**src/rtl/bus_cmd_initiator_if.sv**
```systemverilog
// rtl/bus_cmd_initiator_if.sv - command byte stream, memory bus and read-result handshake bundle
interface bus_cmd_initiator_if;
  logic [7:0]  cmd_data_i;
  logic        cmd_valid_i;
  logic        cmd_ready_o;
  logic [16:0] bus_addr_o;
  logic [7:0]  bus_wr_data_o;
  logic        bus_we_o;
  logic        bus_req_o;
  logic        bus_grant_i;
  logic [7:0]  bus_rd_data_i;
  logic [7:0]  rd_data_o;
  logic        rd_valid_o;
  logic        rd_ready_i;
  logic        err_o;

  modport master (
    input  cmd_data_i, cmd_valid_i, bus_grant_i, bus_rd_data_i, rd_ready_i,
    output cmd_ready_o, bus_addr_o, bus_wr_data_o, bus_we_o, bus_req_o,
           rd_data_o, rd_valid_o, err_o
  );

  modport slave (
    output cmd_data_i, cmd_valid_i, bus_grant_i, bus_rd_data_i, rd_ready_i,
    input  cmd_ready_o, bus_addr_o, bus_wr_data_o, bus_we_o, bus_req_o,
           rd_data_o, rd_valid_o, err_o
  );
endinterface

```
**src/rtl/bus_cmd_initiator.sv**
```systemverilog
// rtl/bus_cmd_initiator.sv - byte-command decoder issuing single read/write accesses on a 17-bit bus
module bus_cmd_initiator (
  input  logic                 clk_i,
  input  logic                 reset_i,
  bus_cmd_initiator_if.master  bus
);
  typedef enum logic [2:0] {IDLE, ARG_DATA, ARG_HI, ARG_LO, ACCESS, RESULT} state_t;

  state_t      state_q, state_d;
  logic [16:0] addr_q, addr_d;
  logic [7:0]  wr_data_q, wr_data_d;
  logic [7:0]  rd_data_q, rd_data_d;
  logic        we_q, we_d;
  logic        at_q, at_d;
  logic        err_q, err_d;
  logic        accept;
  logic [2:0]  op;

  assign op     = bus.cmd_data_i[7:5];
  assign accept = bus.cmd_valid_i && bus.cmd_ready_o;

  assign bus.cmd_ready_o   = (state_q == IDLE) || (state_q == ARG_DATA) ||
                             (state_q == ARG_HI) || (state_q == ARG_LO);
  assign bus.bus_req_o     = (state_q == ACCESS);
  assign bus.bus_addr_o    = addr_q;
  assign bus.bus_we_o      = we_q;
  assign bus.bus_wr_data_o = wr_data_q;
  assign bus.rd_data_o     = rd_data_q;
  assign bus.rd_valid_o    = (state_q == RESULT);
  assign bus.err_o         = err_q;

  always_ff @(posedge clk_i) begin
    if (reset_i) begin
      state_q   <= IDLE;
      addr_q    <= '0;
      wr_data_q <= '0;
      rd_data_q <= '0;
      we_q      <= 1'b0;
      at_q      <= 1'b0;
      err_q     <= 1'b0;
    end else begin
      state_q   <= state_d;
      addr_q    <= addr_d;
      wr_data_q <= wr_data_d;
      rd_data_q <= rd_data_d;
      we_q      <= we_d;
      at_q      <= at_d;
      err_q     <= err_d;
    end
  end

  always_comb begin
    state_d   = state_q;
    addr_d    = addr_q;
    wr_data_d = wr_data_q;
    rd_data_d = rd_data_q;
    we_d      = we_q;
    at_d      = at_q;
    err_d     = err_q;
    case (state_q)
      IDLE: begin
        if (accept) begin
          case (op)
            3'b000: begin
              we_d       = 1'b0;
              at_d       = 1'b1;
              addr_d[16] = bus.cmd_data_i[0];
              state_d    = ARG_HI;
            end
            3'b001: begin
              we_d       = 1'b1;
              at_d       = 1'b1;
              addr_d[16] = bus.cmd_data_i[0];
              state_d    = ARG_DATA;
            end
            3'b010: begin
              we_d    = 1'b0;
              at_d    = 1'b0;
              addr_d  = addr_q + 17'd1;
              state_d = ACCESS;
            end
            3'b011: begin
              we_d    = 1'b1;
              at_d    = 1'b0;
              state_d = ARG_DATA;
            end
            default: err_d = 1'b1;
          endcase
        end
      end
      ARG_DATA: begin
        if (accept) begin
          wr_data_d = bus.cmd_data_i;
          if (at_q) begin
            state_d = ARG_HI;
          end else begin
            // WRITE_NEXT: the data byte is the final byte, so pre-increment here
            addr_d  = addr_q + 17'd1;
            state_d = ACCESS;
          end
        end
      end
      ARG_HI: begin
        if (accept) begin
          addr_d[15:8] = bus.cmd_data_i;
          state_d      = ARG_LO;
        end
      end
      ARG_LO: begin
        if (accept) begin
          addr_d[7:0] = bus.cmd_data_i;
          state_d     = ACCESS;
        end
      end
      ACCESS: begin
        if (bus.bus_grant_i) begin
          if (we_q) begin
            state_d = IDLE;
          end else begin
            rd_data_d = bus.bus_rd_data_i;
            state_d   = RESULT;
          end
        end
      end
      RESULT: begin
        if (bus.rd_ready_i) state_d = IDLE;
      end
      default: state_d = IDLE;
    endcase
  end
endmodule

```
**src/flat_wrapper.sv**
```systemverilog
// flat-port wrapper written by rule: the top's interface ports become plain ports
module bus_cmd_initiator_flat 
  (clk_i, reset_i, bus_cmd_data_i, bus_cmd_valid_i, bus_bus_grant_i, bus_bus_rd_data_i, bus_rd_ready_i, bus_cmd_ready_o, bus_bus_addr_o, bus_bus_wr_data_o, bus_bus_we_o, bus_bus_req_o, bus_rd_data_o, bus_rd_valid_o, bus_err_o);
  bus_cmd_initiator_if bus_i ();
  input  logic clk_i;
  input  logic reset_i;
  input wire logic [$bits(bus_i.cmd_data_i)-1:0] bus_cmd_data_i;
  input wire logic [$bits(bus_i.cmd_valid_i)-1:0] bus_cmd_valid_i;
  input wire logic [$bits(bus_i.bus_grant_i)-1:0] bus_bus_grant_i;
  input wire logic [$bits(bus_i.bus_rd_data_i)-1:0] bus_bus_rd_data_i;
  input wire logic [$bits(bus_i.rd_ready_i)-1:0] bus_rd_ready_i;
  output wire logic [$bits(bus_i.cmd_ready_o)-1:0] bus_cmd_ready_o;
  output wire logic [$bits(bus_i.bus_addr_o)-1:0] bus_bus_addr_o;
  output wire logic [$bits(bus_i.bus_wr_data_o)-1:0] bus_bus_wr_data_o;
  output wire logic [$bits(bus_i.bus_we_o)-1:0] bus_bus_we_o;
  output wire logic [$bits(bus_i.bus_req_o)-1:0] bus_bus_req_o;
  output wire logic [$bits(bus_i.rd_data_o)-1:0] bus_rd_data_o;
  output wire logic [$bits(bus_i.rd_valid_o)-1:0] bus_rd_valid_o;
  output wire logic [$bits(bus_i.err_o)-1:0] bus_err_o;
  assign bus_i.cmd_data_i = bus_cmd_data_i;
  assign bus_i.cmd_valid_i = bus_cmd_valid_i;
  assign bus_i.bus_grant_i = bus_bus_grant_i;
  assign bus_i.bus_rd_data_i = bus_bus_rd_data_i;
  assign bus_i.rd_ready_i = bus_rd_ready_i;
  assign bus_cmd_ready_o = bus_i.cmd_ready_o;
  assign bus_bus_addr_o = bus_i.bus_addr_o;
  assign bus_bus_wr_data_o = bus_i.bus_wr_data_o;
  assign bus_bus_we_o = bus_i.bus_we_o;
  assign bus_bus_req_o = bus_i.bus_req_o;
  assign bus_rd_data_o = bus_i.rd_data_o;
  assign bus_rd_valid_o = bus_i.rd_valid_o;
  assign bus_err_o = bus_i.err_o;
  bus_cmd_initiator u_core (.clk_i(clk_i), .reset_i(reset_i), .bus(bus_i));
endmodule
```
**config.mk**
```make
export PLATFORM = asap7
export DESIGN_NAME = bus_cmd_initiator_flat
export DESIGN_NICKNAME = d
export VERILOG_FILES = /design/src/rtl/bus_cmd_initiator_if.sv /design/src/rtl/bus_cmd_initiator.sv /design/src/flat_wrapper.sv
export SDC_FILE = /design/constraint.sdc
export NUM_CORES = 1
export LEC_CHECK = 0
export BUFFER_PORTS_ARGS = -buffer_cell BUFx2_ASAP7_75t_R
export CAP_MARGIN = 20
export CORE_ASPECT_RATIO = 0.6
export CORE_MARGIN = 0.5
export CORE_UTILIZATION = 40
export CORNER = TC
export DETAILED_ROUTE_END_ITERATION = 8
export PLACE_DENSITY = 0.64
export SYNTH_ARGS = -nofsm -noshare
export SYNTH_HDL_FRONTEND = slang
export SYNTH_SLANG_ARGS = --single-unit
```
**constraint.sdc**
```tcl
# times in ps, capacitances in fF
create_clock -name clk_i -period 885 [get_ports clk_i]
set_input_delay 88.5 -clock clk_i [delete_from_list [all_inputs] [get_ports clk_i]]
set_output_delay 88.5 -clock clk_i [all_outputs]
set_load 2 [all_outputs]
```
==> results.toml, run 1 <==
[worst_setup_path]
critPathMaxFanout = 15
reg2reg_depth = 5
required_ps = 797
cp.arrival_ps = 267
regToRegSetupSlack_ps = 553
critical-path-top-delay-family = "flip-flops"
path_cells = "INVx1 -> AND3x1 -> BUFx2"
path_buf_inv = 2
r2r-start = "u_core.bus.bus_addr_o[0]"
r2r_end = "u_core.bus.bus_addr_o[16]"
endpoint_kind = "output port"
max_stage_delay_ps = 97
start_kind = "register"
worstSetupPathType = "reg -> out"
crit_path_top_delay_cell = "DFFHQNx1"

[detailed_routing]
dr_wl_m4_microns = 91
wl_m2_microns = 318
dr.pass1.iters = 4
wl_m3_microns = 290
wl_microns = 725
drt_iter0_markers = 44
highest_layer = "M5"
viasPerCell = 7.123
drtAntennaViolNets = 0
wl_per_cell_microns = 1.864
drc = 0
vias = 2771

[sta]
tns_ps = 0
relSlewSlack_pct = 48.46
timing.fmax_mhz = 2813
worst_pin_slew_ps = 164.9
setup_violations = 0
hold_viol = 0
period_minus_slack_ps = 355.5
worst_slack_ps = 529.5
fin_worst_skew_ps = 3.323
period_share_pct = 40.17
rsz0062_at_grt = "no"
whs_ps = 61.30
finalMaxSlewViolations = 0

[power_and_ir_drop]
seqPwrFrac_pct = 43.1
clock_power_share_pct = 22.1
leakage_nw = 35.32
peakVddDrop_uv = 916.6
p_sw_mw = 0.05772
comb_power_share_pct = 34.8
switching_share_pct = 35.53
powerDensity_nw_per_um2 = 4192
power_mw = 0.1624
p_int_mw = 0.1047

[run]
drv_cap = 0

[final_layout]
num_antenna_cells = 0
post-route-util_pct = 46.89
final_nets = 357
stdcell_count = 389
area_growth_pct = 15.72
design_area_sq_um = 38.75
final_layout_size_suffix_gt1_share_pct = 32.94

[floorplanning]
fp.dieH_microns = 8.087
core.rowCount = 26
die_area_sq_um = 103.6
initial_utilization_pct = 40.53
pin_count = 59
core_area_sq_um = 82.64
die_x_microns = 12.81

[clock_tree]
cts_hold_buf = 0
htree_levels = 2
cts_buffers = 5
cts_max_path_buffers = 2
postCtsSetupRepairBufs = 0
clock_latency_ps = 57
path_clk_slew_ps = 24
cts_resized = 0
cts-root-buf = "BUFx4"
cts_tree = "done"
clkSinkCount = 39

[status]
outcome = "completed"

[synthesis]
synth_cell_types = 26
synth_top_area_share_pct = 33.96
ys_seq_area_share_pct = 33.96
yosysWarnings = 1
syn_area_sq_um = 33.49
syn-num-nets = 310
ys_async_sr_fraction_pct = 0
ys_ff_latch = 39
syn_inst = 289
syn_area_per_cell_sq_um = 0.1159
synth_area_leaders = "DFFHQNx1, NAND2x1, OA211x2, AO21x1, INVx1"
ys.flop_type = "DFFHQNx1"
synth_top_cell_by_area = "DFFHQNx1"

[placement]
gp_congestion = 0.5195
io_buffers = 58
pre_cts_ws_ps = 560.1
dp_hpwl_microns = 535.4
dpl_cell_area_sq_um = 37.85
dp_cells = 381

[min_path]
worstHoldStart = "bus_bus_rd_data_i[7]"
whs_path_depth = 2
hold_class = "in -> reg"
whs_endpoint = "u_core.bus.rd_data_o[7]"

[global_routing]
grt_pass1_vias = 2485
grt_start_max_net_pins = 29
grt_overflow = 0
grt_pass1_wl_microns = 1175
track_usage_pct = 8.973
==> Yosys cell counts (2+ instances only) <==
cell / number
OA21x2: 9
OA211x2: 24
NAND2x1: 39
AND2x2: 5
AND4x1: 2
NOR2x1: 5
INVx1: 45
DFFHQNx1: 39
AO21x1: 30
OR5x1: 5
BUFx2: 17
OR3x1: 18
NAND3x1: 2
OR4x1: 6
OR2x2: 5
OAI21x1: 10
AOI21x1: 12
AND3x1: 8
==> cells in the final DEF, fill, tap and decap left out <==
master / n
BUFx2: 58
INVx1: 45
NAND2x1: 39
DFFHQNx1: 39
AO21x1: 30
OA211x2: 24
OR3x1: 18
AOI21x1: 12
OAI21x1: 10
OA21x2: 9
AND3x1: 8
OR4x1: 6
AND2x2: 5
NOR2x1: 5
OR5x1: 5
OR2x2: 5
BUFx4: 5
NAND3x1: 2
AND4x1: 2
AO31x2: 1
AOI221x1: 1
AO221x1: 1
AOI211x1: 1
AO33x2: 1
AND5x1: 1
AO32x1: 1
INVx3: 1
BUFx10: 1
BUFx4f: 1
==> power by group through the flow <==
stage | Clock, mW | Sequential, mW | Combinational [mW]
floorplan | 0 | 0.0688 | 0.0496
global placement | 0 | 0.0724 | 0.0561
detailed placement | 0 | 0.0724 | 0.0564
CTS | 0.0363 | 0.0701 | 0.0566
global route | 0.0373 | 0.0707 | 0.0597
finish | 0.0358 | 0.0701 | 0.0565
==> flip-flops by register name (all words and copies together) (netlist names) <==
register                  flops
u_core.at_q                   1
u_core.bus.bus_addr_o        17
u_core.bus.bus_we_o           1
u_core.bus.bus_wr_data_o      8
u_core.bus.err_o              1
u_core.bus.rd_data_o          8
u_core.state_q                3
==> routing by layer <==
metal / track usage (%) / up-vias
M1: - / 1085
M2: 23.66 / 1444
M3: 14.36 / 197
M4: 3.424 / 45
M5: 2.642 / 0
M6: 0 / 0
M7: 0 / -
==> area by class of cell <==
| cell class | count | area [sq um] |
|---|---|---|
| inverter | 45 | 1.968 |
| timing repair buffer | 58 | 4.228 |
| clock inverter | 1 | 0.07290 |
| tap | 52 | 1.516 |
| sequential | 39 | 11.37 |
| multi-input combinational | 187 | 18.76 |
| fill | 454 | 43.89 |
| clock buffer | 7 | 0.8311 |
==> worst max path at each step <==
stage / from / to / depth (start not counted)
floorplan: u_core.bus.bus_addr_o[0] / u_core.bus.bus_addr_o[16] / 6
global placement: reset_i / u_core.bus.bus_addr_o[14] / 4
detailed placement: u_core.bus.bus_addr_o[0] / u_core.bus.bus_addr_o[16] / 5
CTS: u_core.state_q[2] / bus_rd_valid_o / 3
global route: u_core.state_q[2] / bus_rd_valid_o / 3
finish: u_core.state_q[2] / bus_rd_valid_o / 3
==> kinds of logic (layout without fill, tap and decap cells) <==
| family | count (synthesis) | count (layout) | share of synthesized area, % |
|---|---|---|---|
| and+or+nand+nor | 96 | 96 | 26.38 |
| buffers and inverters | 63 | 111 | 10.01 |
| DFF | 39 | 39 | 33.96 |
| AOI/OAI and AO/OA | 91 | 91 | 29.65 |
Power figures use the tool's default switching activity.
==> run 2: changes to the inputs <==
--- a/config.mk
+++ b/config.mk
@@ -5,6 +5,7 @@
 export SDC_FILE = /design/constraint.sdc
 export NUM_CORES = 1
 export LEC_CHECK = 0
+export ABC_AREA = 1
 export BUFFER_PORTS_ARGS = -buffer_cell BUFx2_ASAP7_75t_R
 export CAP_MARGIN = 20
 export CORE_ASPECT_RATIO = 0.6
@@ -12,7 +13,7 @@
 export CORE_UTILIZATION = 40
 export CORNER = TC
 export DETAILED_ROUTE_END_ITERATION = 8
-export PLACE_DENSITY = 0.64
+export PLACE_DENSITY = 0.66
 export SYNTH_ARGS = -nofsm -noshare
 export SYNTH_HDL_FRONTEND = slang
 export SYNTH_SLANG_ARGS = --single-unit
==> constraint.sdc (replaced) <==
# times in ps, capacitances in fF
create_clock -name clk_i -period 320 [get_ports clk_i]
set_input_delay 32 -clock clk_i [delete_from_list [all_inputs] [get_ports clk_i]]
set_output_delay 32 -clock clk_i [all_outputs]
set_load 2 [all_outputs]
==> run 2 against run 1 <==
Compared with the run above: sequential power grew to 2.6 times the previous value; via count grew 4.7%; synthesized area grew 16%; clock skew shrank 0.17 ps; register-to-register slack lost 530 ps; critical path type is now reg -> reg; largest power group unchanged.
==> results.toml, run 2 <==
[status]
outcome = "completed"

[power_and_ir_drop]
leakage_nw = 41.60
powerDensity_nw_per_um2 = 9570
power_mw = 0.4328
peakVddDrop_uv = 2609

[sta]
tns_ps = 0
period_minus_slack_ps = 296.6
period_share_pct = 92.68
setup_violations = 0
fin_worst_skew_ps = 3.155
worst_pin_slew_ps = 94.15
finalMaxSlewViolations = 0
timing.fmax_mhz = 3372
relSlewSlack_pct = 70.58
rsz0062_at_grt = "no"
hold_viol = 0

[worst_setup_path]
start_kind = "register"
endpoint_kind = "register"
critPathMaxFanout = 13
regToRegSetupSlack_ps = 23
worstSetupPathType = "reg -> reg"
cp.arrival_ps = 349
reg2reg_depth = 9
required_ps = 372
r2r-start = "u_core.state_q[0]"
r2r_end = "u_core.bus.bus_addr_o[12]"

[run]
drv_cap = 0

[min_path]
hold_class = "in -> reg"
worstHoldStart = "bus_bus_rd_data_i[3]"
whs_endpoint = "u_core.bus.rd_data_o[3]"
whs_path_depth = 2

[global_routing]
busiest_layer = "M2"
grt_pass1_vias = 2755
m2_usage_pct = 24.23
grt_start_max_net_pins = 26
grt_overflow = 0
m3_usage_pct = 13.56
grt_pass1_wl_microns = 1308
m4_usage_pct = 2.914
track_usage_pct = 8.704

[floorplanning]
die_area_sq_um = 118.2
die_x_microns = 13.71
pin_count = 59
initial_utilization_pct = 40.57
core_area_sq_um = 95.53
fp.dieH_microns = 8.624
core.rowCount = 28

[detailed_routing]
drtAntennaViolNets = 0
vias = 2901
wl_per_cell_microns = 1.727
dr.pass1.iters = 4
drt_iter0_markers = 48
viasPerCell = 6.390
wl_microns = 784
drc = 0

[synthesis]
ys.flop_type = "DFFHQNx1"
syn-num-nets = 355
ys_seq_area_share_pct = 29.35
ys_async_sr_fraction_pct = 0
synth_top_area_share_pct = 29.35
syn_area_per_cell_sq_um = 0.1160
yosysWarnings = 1
synth_top_cell_by_area = "DFFHQNx1"
synth_area_leaders = "DFFHQNx1, NAND2x1, NOR2x1, AOI21x1, OAI21x1"
syn_inst = 334
synth_cell_types = 32
synthTopCellsByCount = "NAND2x1, INVx1, NOR2x1"
ys_ff_latch = 39
syn_area_sq_um = 38.75
synth.most_common_cell = "NAND2x1"

[clock_tree]
cts_tree = "done"
htree_levels = 2
clock_latency_ps = 58
postCtsSetupRepairBufs = 0
clkSinkCount = 39
cts_resized = 0
cts_hold_buf = 0
cts-root-buf = "BUFx4"
cts_max_path_buffers = 2
path_clk_slew_ps = 25
cts_buffers = 5

[placement]
io_buffers = 58
dp_cells = 446
dp_hpwl_microns = 620.3
gp_congestion = 0.5433

[final_layout]
num-fill-cells = 545
largest_register_ffs = 17
final_nets = 418
layout_common_cells = "BUFx2, NAND2x1, INVx1, NOR2x1, DFFHQNx1"
final_layout_size_suffix_gt1_share_pct = 34.67
num_antenna_cells = 0
mostFrequentLayoutCell = "BUFx2"
stdcell_count = 454
area_growth_pct = 16.70
[run 2: cell types whose count changed after synthesis, sizes merged, moves of 5 or more]
cell and delta:
AO21 -19, OR3 -16, OAI21 +9, AND2 +8, OA211 -6, NAND2 +19
OR5 -5, INV +12, AOI21 +10, BUF -6, NOR2 +47, OR4 -5
[run 2: where the power goes]
part	switching [mW]	internal, mW
clock network	0.0538	0.0447
registers	0.0134	0.166
logic	0.0930	0.0617
[run 2: layout make-up]
type                       instances  area, sq um  area share, %
clock buffer                       6       0.7144          1.580
clock inverter                     2       0.1750         0.3868
inverter                          57        2.654          5.867
multi-input combinational        226        23.50          51.97
sequential                        39        11.39          25.18
tap                               56        1.633          3.611
timing repair buffer              68        5.161          11.41
[run 2: worst max path at each step]
stage                     slack [ps]  depth (start not counted)               from                        end
after floorplan                   54                          8  u_core.state_q[0]   u_core.bus.bus_addr_o[1]
after global placement            20                          8  u_core.state_q[1]  u_core.bus.bus_addr_o[12]
after detailed placement          15                          8  u_core.state_q[1]  u_core.bus.bus_addr_o[12]
after CTS                         10                          9  u_core.state_q[1]  u_core.bus.bus_addr_o[12]
after global routing              10                          9  u_core.state_q[0]  u_core.bus.bus_addr_o[12]
final                             23                          9  u_core.state_q[0]  u_core.bus.bus_addr_o[12]
[run 2: routing by layer]
| layer | wire [microns] | up-vias |
|---|---|---|
| M3 | 303 | 166 |
| M2 | 379 | 1514 |
| M4 | 81 | 36 |
| M6 | 0 | 0 |
| M7 | 0 | - |
| M1 | - | 1185 |
| M5 | 19 | 0 |
[run 2: worst max-delay path, cell delays in order, from the launching register on]
cell and delay [ps]:
DFFHQNx1 74, INVx2 33, NAND3x2 21, AOI21x1 23, NOR2x1 20, NAND2x2 45
BUFx3 38, NOR2x2 11, NAND2x1 13, AOI21x1 10
[run 2: cells by family (layout without fill, tap and decap cells)]
family	Yosys count	count (layout)	share of synthesized area, %
and+or+nand+nor	137	137	33.78
AOI/OAI and AO/OA	86	86	25.62
DFF	39	39	29.35
xor gates and xnor gates	3	3	1.242
buffers and inverters	69	133	10.01
[run 2: per-stage QoR]
stage | instance area, sq um | hold WS, ps | util (%) | worst slack (ps)
floorplan | 38.75 | 39.97 | - | 54.48
global placement | 44.32 | 64.18 | 46.40 | 20.20
detailed placement | 44.32 | 64.95 | 46.40 | 15.45
CTS | 45.21 | 2.816 | 47.33 | 9.586
global route | 45.23 | 0.8079 | 47.34 | 9.782
finish | 45.23 | 4.071 | 47.34 | 23.42
==> run 3: changes to the inputs <==
--- a/config.mk
+++ b/config.mk
@@ -13,6 +13,7 @@
 export CORE_UTILIZATION = 40
 export CORNER = TC
 export DETAILED_ROUTE_END_ITERATION = 8
+export HOLD_SLACK_MARGIN = 10.0
 export PLACE_DENSITY = 0.66
 export SYNTH_ARGS = -nofsm -noshare
 export SYNTH_HDL_FRONTEND = slang
==> run 3 against run 2 <==
Compared with the run above: cell area grew 1.8%; sequential power about the same; via count is 1.1% higher; critical path depth is the same; first-iteration DRC count is 8.3% lower; highest routed layer unchanged.
==> results.toml, run 3 (synthesis results as in run 2) <==
[final_layout]
final_nets = 429
post-route-util_pct = 48.18
final_layout_size_suffix_gt1_share_pct = 36.43
layout_common_cells = "BUFx2, NAND2x1, INVx1, NOR2x1, DFFHQNx1"
largest_register_ffs = 17
stdcell_count = 465
mostFrequentLayoutCell = "BUFx2"
area_growth_pct = 18.77
final-seq-area_sq_um = 11.39
num_antenna_cells = 0
num-fill-cells = 545
multi_input_area_sq_um = 23.50

[clock_tree]
cts-root-buf = "BUFx4"
cts_max_path_buffers = 2
clkSinkCount = 39
postCtsSetupRepairBufs = 0
clock_latency_ps = 58
path_clk_slew_ps = 25
cts_buffers = 5
htree_levels = 2
cts_tree = "done"

[detailed_routing]
drc = 0
drtAntennaViolNets = 0
viasPerCell = 6.305
wl_microns = 787
vias = 2932
wl_per_cell_microns = 1.692
dr.pass1.iters = 4
drt_iter0_markers = 44

[floorplanning]
die_x_microns = 13.71
core.rowCount = 28
pin_count = 59
core_area_sq_um = 95.53
die_area_sq_um = 118.2
initial_utilization_pct = 40.57
fp.dieH_microns = 8.624

[sta]
worst_pin_slew_ps = 93.83
fin_worst_skew_ps = 3.450
rsz0062_at_grt = "no"
tns_ps = 0
hold_viol = 0
worst_slack_ps = 22.85
relSlewSlack_pct = 70.68
period_share_pct = 92.86
timing.fmax_mhz = 3365
finalMaxSlewViolations = 0
setup_violations = 0
period_minus_slack_ps = 297.1

[worst_setup_path]
regToRegSetupSlack_ps = 23
cp.arrival_ps = 350
critPathMaxFanout = 13
worstSetupPathType = "reg -> reg"
start_kind = "register"
endpoint_kind = "register"
required_ps = 372

[placement]
gp_congestion = 0.5433
pre_cts_ws_ps = 15.45
dp_hpwl_microns = 620.3
io_buffers = 58
dp_cells = 446

[power_and_ir_drop]
powerDensity_nw_per_um2 = 9456
leakage_nw = 42.35
peakVddDrop_uv = 2610

[global_routing]
track_usage_pct = 8.751
grt_start_max_net_pins = 26
grt_pass1_vias = 2803
grt_pass1_wl_microns = 1318
grt_overflow = 0

[min_path]
hold_class = "in -> reg"

[run]
drv_cap = 0

[status]
outcome = "completed"
[run 3: timing repair]
item | CTS | global route
setup endpoints to repair | 0 | 1
hold buffers | 10 | 1
hold endpoints to repair | 11 | 1
resized for setup | 0 | 1
[run 3: metrics by stage]
step	power (mW)	cell area, sq um	hold WS (ps)
after floorplan	0.3127	38.75	39.97
after global placement	0.3397	44.32	64.18
after detailed placement	0.3410	44.32	64.95
after CTS	0.4372	45.94	10.34
after global routing	0.4507	46.03	10.04
final	0.4353	46.03	11.15
[run 3: metal layers]
layer / GRT usage, % / vias up / wire length, microns
M5: 1.926 / 0 / 18
M3: 13.74 / 158 / 304
M4: 2.715 / 36 / 75
M1: - / 1207 / -
M2: 24.49 / 1531 / 389
M6: 0 / 0 / 0
M7: 0 / - / 0
[run 3: worst paths after layout]
kind	startpoint	cells past startpoint	end
min reg2reg	u_core.bus.bus_addr_o[2]	1	u_core.bus.bus_addr_o[2]
max	u_core.state_q[0]	9	u_core.bus.bus_addr_o[12]
max reg2reg	u_core.state_q[0]	9	u_core.bus.bus_addr_o[12]
min	bus_cmd_data_i[4]	2	u_core.bus.bus_wr_data_o[4]
[run 3: cell type report]
class / instances / share of cell area [%]
Multi-Input combinational cell: 226 / 51.06
Clock inverter: 2 / 0.3801
Sequential cell: 39 / 24.74
Clock buffer: 6 / 1.552
Inverter: 57 / 5.765
Tap cell: 56 / 3.548
Timing Repair Buffer: 79 / 12.96
[run 3: critical path, stage by stage, from the launching register on]
cell,delay [ps]
DFFHQNx1,74
INVx2,33
NAND3x2,20
AOI21x1,23
NOR2x1,20
NAND2x2,45
BUFx3,38
NOR2x2,11
NAND2x1,13
AOI21x1,10
[run 3: power by group]
group          internal (mW)  switching, mW  leakage, nW
clock network         0.0447         0.0540         1.11
registers              0.166         0.0134         8.68
logic                 0.0634         0.0935         32.6
total                  0.274          0.161         42.4
